`src/rtl/matmul_seq.sv`:
```
// Operand/result sequencer for the 2x2 systolic matmul array: loads A and B as a byte
// stream, feeds skewed rows/columns into the array, captures C and streams it back out.
module matmul_seq (
  input  logic        clk,
  input  logic        rst_n,
  input  logic [7:0]  in_data,
  input  logic        in_valid,
  output logic        in_ready,
  output logic [7:0]  out_data,
  output logic        out_valid,
  input  logic        out_ready,
  output logic        busy,
  output logic        mm_start,
  output logic [7:0]  mm_a1,
  output logic [7:0]  mm_a2,
  output logic [7:0]  mm_b1,
  output logic [7:0]  mm_b2,
  input  logic [15:0] mm_out1,
  input  logic [15:0] mm_out2,
  input  logic [15:0] mm_out3,
  input  logic [15:0] mm_out4
);

  localparam logic [2:0] S_LOAD  = 3'd0;
  localparam logic [2:0] S_START = 3'd1;
  localparam logic [2:0] S_F0    = 3'd2;
  localparam logic [2:0] S_F1    = 3'd3;
  localparam logic [2:0] S_F2    = 3'd4;
  localparam logic [2:0] S_F3    = 3'd5;
  localparam logic [2:0] S_CAP   = 3'd6;
  localparam logic [2:0] S_SEND  = 3'd7;

  logic [2:0]      r_state;
  logic [2:0]      w_state_d;
  logic [2:0]      r_cnt;
  logic [2:0]      r_scnt;
  // Slots 0..7: a11, a12, a21, a22, b11, b12, b21, b22
  logic [7:0][7:0] r_op;
  // Bytes 0..7: C11 lo/hi, C12 lo/hi, C21 lo/hi, C22 lo/hi
  logic [7:0][7:0] r_res;

  logic w_load_hs;
  logic w_send_hs;

  assign in_ready  = (r_state == S_LOAD);
  assign busy      = (r_state != S_LOAD);
  assign out_valid = (r_state == S_SEND);
  assign out_data  = (r_state == S_SEND) ? r_res[r_scnt] : 8'd0;

  assign w_load_hs = in_valid && in_ready;
  assign w_send_hs = out_valid && out_ready;

  always_comb begin
    w_state_d = r_state;
    case (r_state)
      S_LOAD:  if (w_load_hs && (r_cnt == 3'd7)) w_state_d = S_START;
      S_START: w_state_d = S_F0;
      S_F0:    w_state_d = S_F1;
      S_F1:    w_state_d = S_F2;
      S_F2:    w_state_d = S_F3;
      S_F3:    w_state_d = S_CAP;
      S_CAP:   w_state_d = S_SEND;
      S_SEND:  if (w_send_hs && (r_scnt == 3'd7)) w_state_d = S_LOAD;
      default: w_state_d = S_LOAD;
    endcase
  end

  // Skewed feed: row 2 / column 2 lag row 1 / column 1 by one cycle.
  always_comb begin
    mm_start = 1'b0;
    mm_a1    = 8'd0;
    mm_b1    = 8'd0;
    mm_a2    = 8'd0;
    mm_b2    = 8'd0;
    case (r_state)
      S_START: mm_start = 1'b1;
      S_F0: begin
        mm_a1 = r_op[0];
        mm_b1 = r_op[4];
      end
      S_F1: begin
        mm_a1 = r_op[1];
        mm_b1 = r_op[6];
        mm_a2 = r_op[2];
        mm_b2 = r_op[5];
      end
      S_F2: begin
        mm_a2 = r_op[3];
        mm_b2 = r_op[7];
      end
      default: ;
    endcase
  end

  // Both counters are 3 bits and wrap to 0 after the eighth byte.
  always_ff @(posedge clk or negedge rst_n) begin
    if (!rst_n) begin
      r_state <= S_LOAD;
      r_cnt   <= 3'd0;
      r_scnt  <= 3'd0;
      r_op    <= '0;
      r_res   <= '0;
    end else begin
      r_state <= w_state_d;
      if (w_load_hs) begin
        r_op[r_cnt] <= in_data;
        r_cnt       <= r_cnt + 3'd1;
      end
      if (r_state == S_CAP) begin
        r_res <= {mm_out4, mm_out3, mm_out2, mm_out1};
      end
      if (w_send_hs) begin
        r_scnt <= r_scnt + 3'd1;
      end
    end
  end

endmodule

```
`config.mk`:
```
export PLATFORM = ihp-sg13g2
export DESIGN_NAME = matmul_seq
export DESIGN_NICKNAME = d
export VERILOG_FILES = /design/src/rtl/matmul_seq.sv
export SDC_FILE = /design/constraint.sdc
export NUM_CORES = 1
export LEC_CHECK = 0
export BUFFER_PORTS_ARGS = -buffer_cell sg13g2_buf_2
export CAP_MARGIN = 0
export CORE_UTILIZATION = 30
export CTS_BUF_LIST = sg13g2_buf_4 sg13g2_buf_8 sg13g2_buf_16
export DETAILED_ROUTE_END_ITERATION = 6
export GPL_ROUTABILITY_DRIVEN = 0
export HOLD_SLACK_MARGIN = 0.02
export SLEW_MARGIN = 20
export SYNTH_ARGS = -nofsm -noshare
export SYNTH_HDL_FRONTEND = slang
export SYNTH_SLANG_ARGS = --single-unit
```
`constraint.sdc`:
```
create_clock -name clk -period 2.7 [get_ports clk]
set_input_delay 0.405 -clock clk [delete_from_list [all_inputs] [get_ports clk]]
set_output_delay 0.405 -clock clk [all_outputs]
set_load 0.03 [all_outputs]
```
## Yosys cells after proc, flatten, opt, wreduce, memory -nomap -nowiden

Cells that the tools add are included.

- Register bits: 137
- Output and inout bits: 44

- Add/sub/neg operators: 2
- Order comparisons: 3
- Eq/ne operators: 11
- Multiplexer cells: 14
- Reductions and logical operators: 8

Operator list:

| kind | count |
|---|---|
| 64-bit bitwise mux | 1 |
| 8-bit one-hot mux with 2 select lines | 4 |
| 8-bit binary-select mux with 3-bit select | 1 |
| 8-bit demux with 3-bit select | 1 |
| 8-bit two-way mux | 3 |
| 3-bit one-hot mux with 8 select lines | 1 |
| 3-bit equality test (second input constant) | 6 |
| 3-bit by 4-bit < comparator with 1-bit output (second input constant) | 2 |
| 3-bit by 1-bit adder with 3-bit output (second input constant) | 2 |
| 3-bit by 2-bit equality test with 1-bit output (second input constant) | 2 |
| 3-bit two-way mux | 2 |
| 1-bit logical AND | 5 |
| 2-bit by 1-bit != test with 1-bit output (second input constant) | 2 |
| 3-bit by 1-bit equality test with 1-bit output (second input constant) | 1 |
| 3-bit by 1-bit >= comparator with 1-bit output (second input constant) | 1 |
| 3-bit zero test | 1 |
| 3-bit nonzero test | 1 |
| 2-bit AND reduction | 1 |
| 1-bit two-way mux | 1 |

## Longest topological paths before layout

Gate-level depths: netlist of run 1.

- Depth in word-level cells: 5
- Mapped depth: 6
- Gate-level depth less buffers: 3

## Least setup slack after synthesis of run 1

No wires, ideal clock.

- Kind: register to output
- Start: register r_scnt[1]
- End: output out_data[0]
- Arrival time: 0.929 ns
- Required time: 2.295 ns
- Path slack: 1.366 ns
- Stages on the path, launching flop included: 6
- Path buffers: 2
- Path through: dfrbpq_1 > buf_2 > buf_2 > mux2_1 > mux4_1 > and2_1

- Longest elaborated chain between the ends: 3

Ends and longest elaborated chain:

| item | RTL line | RTL |
|---|---|---|
| from (decl) | 36 | `logic [2:0] r_scnt;` |
| from (signal assigned) | 113 | `r_scnt <= r_scnt + 3'd1;` |
| 8-bit binary-select mux with 3-bit select | 48 | `assign out_data = (r_state == S_SEND) ? r_res[r_scnt] : 8'd0;` |
| 8-bit two-way mux (implied by the code) | 48 |  |
| 8-bit two-way mux | 48 |  |
| to (decl) | 9 | `output logic [7:0] out_data,` |

No other way between the ends. The select of a mux whose other input is x is not followed.

## Worst setup path in the final report of run 1

- Start: register r_scnt[1]
- End: output out_data[6]

The elaborated chain is that of the path after synthesis.

==> results of run 1 <==
layer usage:
metal | GRT usage | up-vias | wire (µm)
Metal5 | 0 | - | 0
Metal1 | - | 2221 | -
Metal3 | 0.09617 | 17 | 10540
Metal2 | 0.1296 | 1882 | 11600
Metal4 | 0 | 0 | 71
cell usage after synthesis, types with 2 or more instances:
library cell	number
nor2_1	20
mux2_1	160
buf_8	2
buf_4	6
inv_1	36
a21oi_1	3
xnor2_1	6
buf_1	22
nand2_1	4
o21ai_1	16
nand4_1	11
buf_2	17
and2_1	10
mux4_1	8
a21o_1	16
nand3_1	19
nor3_2	2
nor2b_1	2
dfrbpq_1	137
registers in the layout, summed over array words and instances, names as in the netlist:
name / flops
r_op: 64
r_res: 64
r_cnt: 3
r_scnt: 3
r_state: 3
cells in the final DEF, fill, tap and decap left out:
master	instances
nor2_2	1
nor3_2	2
buf_8	33
buf_16	16
buf_1	57
a21oi_1	3
and2_1	10
nor2_1	20
xnor2_1	6
buf_2	121
dfrbpq_1	137
mux2_1	160
nor2b_1	2
or2_1	1
mux4_1	8
nand2b_1	1
a21o_1	16
nand4_1	11
o21ai_1	16
nand3_1	19
nand3b_1	1
nand2_1	4
inv_1	45
and3_1	1
path summary, 6_finish.rpt:
check                      depth (start not counted)                   start                      to
setup / recovery                                   6   r_scnt[1]$_DFFE_PN0P_             out_data[6]
hold / removal                                     2              mm_out2[2]   r_res[18]$_DFFE_PN0P_
setup reg to reg                                   7  r_state[1]$_DFFE_PN0P_   r_res[34]$_DFFE_PN0P_
hold reg to reg                                    1    r_cnt[2]$_DFFE_PN0P_    r_cnt[2]$_DFFE_PN0P_
max in group asynchronous                          4                   rst_n   r_res[51]$_DFFE_PN0P_
min in group asynchronous                          2                   rst_n  r_state[1]$_DFFE_PN0P_
cell type report:
type,count,share of cell area
multi-input combinational,282,0.3029
inverter,36,0.01370
sequential,137,0.4692
clock inverter,9,0.003425
timing repair buffer,178,0.1057
clock buffer,49,0.1052
through the flow:
stage | hold slack, ns | setup WS, ns | instances | util
2_1_floorplan | 0.2871 | 1.366 | 502 | -
5_1_grt | 0.1914 | 0.5020 | 691 | 0.3770
3_5_place_dp | 0.3045 | 0.9887 | 633 | 0.3361
3_3_place_gp | 0.3026 | 1.038 | 633 | 0.3361
4_1_cts | 0.1990 | 0.5829 | 691 | 0.3770
6_report | 0.2256 | 0.6277 | 691 | 0.3770
worst reg2reg max path, delay by kind of cell, from the launching register on:
family        cells  stage delay, ns
mux               1            0.21
buf+inv           4            0.77
flops             1            0.19
simple gates      2            0.37
cells by family (layout without fill, tap and decap cells):
group / after synthesis / in the layout
muxes: 168 / 168
DFF: 137 / 137
buffers and inverters: 83 / 272
and+or+nand+nor: 73 / 73
AOI/OAI and AO/OA: 35 / 35
xor gates and xnor gates: 6 / 6
power breakdown:
part           switching [mW]  internal, mW
logic                   0.739         0.990
clock network           0.755          1.76
registers               0.200          3.48
==> flow_metrics.env, run 1 <==
export IMPL_status="finished, violations left"
export IMPL_failed_checks="fanout limit"
export IMPL_taps=0
export IMPL_grt_max_degree=17
export IMPL_post_dp_cell_area_mm2=0.01275
export IMPL_ys_ff_latch=137
export IMPL_clock_latency_ns=0.37
export IMPL_synth_yosys_seq_area_share=0.5742
export IMPL_ys_warn_count=1
export IMPL_synth_mux_area_frac=0.2744
export IMPL_final_antenna_net_count=0
export IMPL_root_buffer="buf_8"
export IMPL_post_dp_hpwl_mm=16.73
export IMPL_synth_xor_area_share=0.007451
export IMPL_cp_slowest_cell="buf_1"
export IMPL_cp_data_required_time_ns=2.30
export IMPL_rows=51
export IMPL_cts_made_buffers=49
export IMPL_clk_path_buf_depth=3
export IMPL_p_leak_nw=1583
export IMPL_seq_area_mm2=0.006711
export IMPL_cpPeakStageDelay_ns=0.25
export IMPL_cts_resized=0
export IMPL_worstPathArrival_ns=1.67
export IMPL_finalCritPeriodShare=0.7675
export IMPL_hold_viol_final=0
export IMPL_viasPerCell=5.962
export IMPL_rsz0062_at_grt="no"
export IMPL_cp_max_fo=8
export IMPL_postSynthCellCount=502
export IMPL_ios=120
export IMPL_fin_setup_tns_ns=0
export IMPL_ys_flop_type="dfrbpq_1"
export IMPL_post_cts_setup_buffer_count=0
export IMPL_core_mm2=0.03794
export IMPL_irDropWorstVdd_v=0.006246
export IMPL_grt_antenna_before_repair=0
export IMPL_r2r_slack_ns=1.04
export IMPL_fp_dieH_um=232.4
export IMPL_synth_compound_area_share=0.03213
export IMPL_drv_cap=0
export IMPL_slew_limit_headroom=0.7404
export IMPL_cp_start_kind="register"
export IMPL_synth_simple_area_share=0.05666
export IMPL_globalRouteOverflowTotal=0
export IMPL_grt_use_total=0.05567
export IMPL_port_buffers=119
export IMPL_path_cells="buf_1 -> buf_1 -> mux2_1 -> mux4_1 -> and2_1 -> buf_2"
export IMPL_avgSynthCellArea_um2=23.28
export IMPL_start_util=0.3081
export IMPL_critical_path_class="register to primary output"
export IMPL_fin_crit_ns=2.072
export IMPL_syn_to_final_growth_pct=22.38
export IMPL_synth_top_cell_by_area="dfrbpq_1"
export IMPL_clock_sinks=137
export IMPL_drtIter0Drc=152
export IMPL_cts_clk_slew_worst_paths_ns=0.03
export IMPL_wl_mm=22.21
export IMPL_cp_top_family="buffers and inverters"
export IMPL_syn_nets=578
export IMPL_dr_pass1_iters=4
export IMPL_synth_comb_area_leader="multiplexers"
export IMPL_grt_pass1_vias=4788
export IMPL_fill_cells=2318
export IMPL_end_kind="primary output"
export IMPL_syn_area_mm2=0.01169
export IMPL_drive_gt1_frac=0.2504
export IMPL_fin_skew_ns=0.006164
export IMPL_vias=4120
export IMPL_avgRoutedWirePerCell_um=32.14
export IMPL_setup_viol=0
export IMPL_htree_levels=5
export IMPL_crit_path_frequent_cell="buf_1"
export IMPL_powerDensity_mw_per_mm2=554.2
export IMPL_multiInputGateArea_mm2=0.004333
export IMPL_yosys_area_top_type_share=0.5742
export IMPL_hold_path_class="input pin to register"
export IMPL_p_total_mw=7.928
export IMPL_drcViolationCount=0
export IMPL_dieArea_mm2=0.05400
export IMPL_drv_fanout=1
export IMPL_cp_num_buf_inv=3
export IMPL_finish_instance_area_mm2=0.01430
export IMPL_nets=760
export IMPL_tightest_slew_ns=0.6510
export IMPL_die_width_um=232.4
export IMPL_synth_distinct_cells=24
export IMPL_netlist_top_cells_area="dfrbpq_1 (57%), mux2_1 (25%), mux4_1 (2.6%)"
export IMPL_grt_pass1_wl_mm=34.06
export IMPL_holdBufCountCts=0
export IMPL_maxSlewViolCount=0
export IMPL_cts_tree="done"
export IMPL_fmax_mhz=482.6
export IMPL_antenna_cells=0
Power figures use the tool's default switching activity.
==> run 2: changes to the inputs <==
- ABC_AREA: not set -> 1
- clock period: 2.7 -> 1.8 ns (I/O delays scaled with it)
==> run 2 against run 1 <==
Against the previous run:
- the flow still finishes with violations (fanout limit)
- final cell count up 24%
- clock skew is 0.0013 ns lower
- final area is 0.29% higher
- sequential cell count unchanged
- highest routed layer unchanged
- via count increased by 21%
- synthesized cell count rose by 26%
- count of clock-buffer cells in the layout stayed put
==> flow_metrics.env, run 2 <==
export IMPL_hp_start="in_data[3]"
export IMPL_nets=928
export IMPL_final_cell_mix="dfrbpq_1 (136), buf_2 (132), nand2_1 (116)"
export IMPL_grt_antenna_before_repair=0
export IMPL_slew_limit_headroom=0.8853
export IMPL_rsz0062_at_grt="no"
export IMPL_crit_start="r_state[0]$_DFFE_PN0P_"
export IMPL_cp_max_fo=8
export IMPL_dieArea_mm2=0.05286
export IMPL_core_mm2=0.03748
export IMPL_grt_use_total=0.06405
export IMPL_rows=51
export IMPL_synth_distinct_cells=23
export IMPL_vias=4992
export IMPL_clk_path_buf_depth=3
export IMPL_synth_top_cell_by_area="dfrbpq_1"
export IMPL_antenna_cells=0
export IMPL_grt_max_degree=17
export IMPL_r2r_slack_ns=0.45
export IMPL_drtIter0Drc=254
export IMPL_cts_clk_slew_worst_paths_ns=0.02
export IMPL_wl_mm=25.20
export IMPL_ys_ff_latch=137
export IMPL_finalCritPeriodShare=0.9274
export IMPL_seq_area_mm2=0.006713
export IMPL_die_width_um=229.9
export IMPL_drv_cap=0
export IMPL_syn_area_mm2=0.01140
export IMPL_tightest_slew_ns=0.2877
export IMPL_p_leak_nw=1539
export IMPL_fill_cells=2356
export IMPL_cts_made_buffers=49
export IMPL_ff2ff_path_depth=6
export IMPL_reg_largest_list="r_op (64), r_res (64)"
export IMPL_viasPerCell=5.811
export IMPL_ys_flop_type="dfrbpq_1"
export IMPL_clock_sinks=137
export IMPL_irDropWorstVdd_v=0.009872
export IMPL_fp_dieH_um=229.9
export IMPL_r2r_start="r_state[0]$_DFFE_PN0P_"
export IMPL_powerDensity_mw_per_mm2=879.7
export IMPL_path_depth=6
export IMPL_grt_pass1_wl_mm=37.78
export IMPL_avgSynthCellArea_um2=17.95
export IMPL_critPathCapture="mm_a2[7]"
export IMPL_post_dp_hpwl_mm=19.48
export IMPL_root_buffer="buf_8"
export IMPL_synth_most_common_cell="dfrbpq_1"
export IMPL_cp_top_family="simple AND/OR/NAND/NOR gates"
export IMPL_drcViolationCount=0
export IMPL_grt_pass1_vias=5309
export IMPL_final_core_util=0.3828
export IMPL_hold_viol_final=0
export IMPL_final_antenna_net_count=0
export IMPL_globalRouteOverflowTotal=0
export IMPL_cp_start_kind="register"
export IMPL_syn_nets=711
export IMPL_multiInputGateArea_mm2=0.004057
export IMPL_layout_commonest_cell="dfrbpq_1"
export IMPL_drv_fanout=1
export IMPL_yosys_area_top_type_share=0.5889
export IMPL_p_total_mw=12.62
export IMPL_r2r_end="r_op[51]$_DFFE_PN0P_"
export IMPL_cp_num_buf_inv=2
export IMPL_cp_slowest_cell="dfrbpq_1"
export IMPL_fin_skew_ns=0.004822
export IMPL_maxSlewViolCount=0
export IMPL_fmax_mhz=599.0
export IMPL_taps=0
export IMPL_syn_to_final_growth_pct=25.89
export IMPL_end_kind="primary output"
export IMPL_clock_latency_ns=0.37
export IMPL_cpPeakStageDelay_ns=0.22
export IMPL_worstPathArrival_ns=1.40
export IMPL_ys_warn_count=1
export IMPL_dr_pass1_iters=4
export IMPL_hold_path_class="input pin to register"
export IMPL_ios=120
export IMPL_crit_path_frequent_cell="nand2_1"
export IMPL_synth_yosys_seq_area_share=0.5889
export IMPL_postSynthCellCount=635
export IMPL_port_buffers=119
export IMPL_avgRoutedWirePerCell_um=29.34
export IMPL_status="finished, violations left"
export IMPL_start_util=0.3041
export IMPL_setup_viol=0
export IMPL_drive_gt1_frac=0.2363
export IMPL_netlist_top_cells_area="dfrbpq_1 (59%), mux2_1 (9.2%), o21ai_1 (8.4%)"
export IMPL_cts_tree="done"
export IMPL_cp_data_required_time_ns=1.53
export IMPL_critical_path_class="register to primary output"
export IMPL_holdBufCountCts=0
export IMPL_failed_checks="fanout limit"
export IMPL_synthTopCellsByCount="dfrbpq_1 (137), nand2_1 (119), o21ai_1 (105)"
export IMPL_path_cells="nand2_1 -> nor2_2 -> buf_1 -> nand2_1 -> o21ai_1 -> buf_2"
export IMPL_fin_crit_ns=1.669
export IMPL_htree_levels=5
run 2: changes by cell type after synthesis, sizes merged, moves of 10 or more:
cell and change:
nand2 +121, nand2b +18, nor3 +10, and2 -10, buf -14, a21oi +14
o21ai +89, nand4 -11, inv +22, a21o -14, mux2 -102
run 2: kinds of logic (layout without fill, tap and decap cells):
group | after synthesis | count (layout) | share of synthesized area
DFF | 137 | 137 | 0.5889
xor gates and xnor gates | 5 | 5 | 0.006369
AOI/OAI and AO/OA | 130 | 130 | 0.1051
and+or+nand+nor | 214 | 214 | 0.1503
buffers and inverters | 91 | 315 | 0.05700
muxes | 58 | 58 | 0.09234
run 2: worst min path at each step:
stage / cells past startpoint / slack (ns) / endpoint
6_report: 3 / 0.08 / r_op[59]$_DFFE_PN0P_
5_1_grt: 3 / 0.06 / r_op[59]$_DFFE_PN0P_
4_1_cts: 3 / 0.05 / r_op[58]$_DFFE_PN0P_
3_5_place_dp: 2 / 0.28 / r_op[36]$_DFFE_PN0P_
3_3_place_gp: 2 / 0.28 / r_op[31]$_DFFE_PN0P_
2_1_floorplan: 2 / 0.27 / r_op[38]$_DFFE_PN0P_
run 2: what timing repair did:
item | in CTS | in global routing
gates resized for setup | 3 | 14
pin swaps | 0 | 1
endpoints found under the setup margin | 11 | 37
setup buffers | 0 | 6
run 2: worst register-to-register path, delay by kind of cell, from the launching register on:
family | cells | stage delay [ns]
AOI/OAI and AO/OA | 1 | 0.12
buffers and inverters | 1 | 0.18
DFF | 1 | 0.21
and+or+nand+nor | 4 | 0.71
run 2: power by group:
group          switching [mW]  internal, mW  total [mW]
Combinational            1.46          1.37        2.83
Sequential              0.446          5.61        6.05
Clock                    1.09          2.64        3.74
run 2: routing by layer:
layer	wire length (µm)	global-route usage	vias up
Metal1	-	-	2645
Metal2	13850	0.1618	2268
Metal3	10840	0.1004	79
Metal4	510	0	0
Metal5	0	0	-
run 2: area by class of cell:
| cell class | count | share of cell area |
|---|---|---|
| flip-flops and latches | 137 | 0.4679 |
| inverters | 58 | 0.02264 |
| multi-input cells | 407 | 0.2828 |
| repair buffers | 199 | 0.1184 |
| clock buffers | 49 | 0.1048 |
| clock inverters | 9 | 0.003415 |
run 2: per-stage QoR:
stage | setup slack, ns | TNS [ns] | instance area (µm²) | hold slack, ns | instances
2_1_floorplan | 0.5051 | 0 | 11400 | 0.2677 | 635
3_3_place_gp | 0.3407 | 0 | 12700 | 0.2778 | 795
3_5_place_dp | 0.2919 | 0 | 12700 | 0.2813 | 795
4_1_cts | -0.01390 | -0.04712 | 14260 | 0.04584 | 853
5_1_grt | 0.01061 | 0 | 14350 | 0.05832 | 859
6_report | 0.1306 | 0 | 14350 | 0.07992 | 859
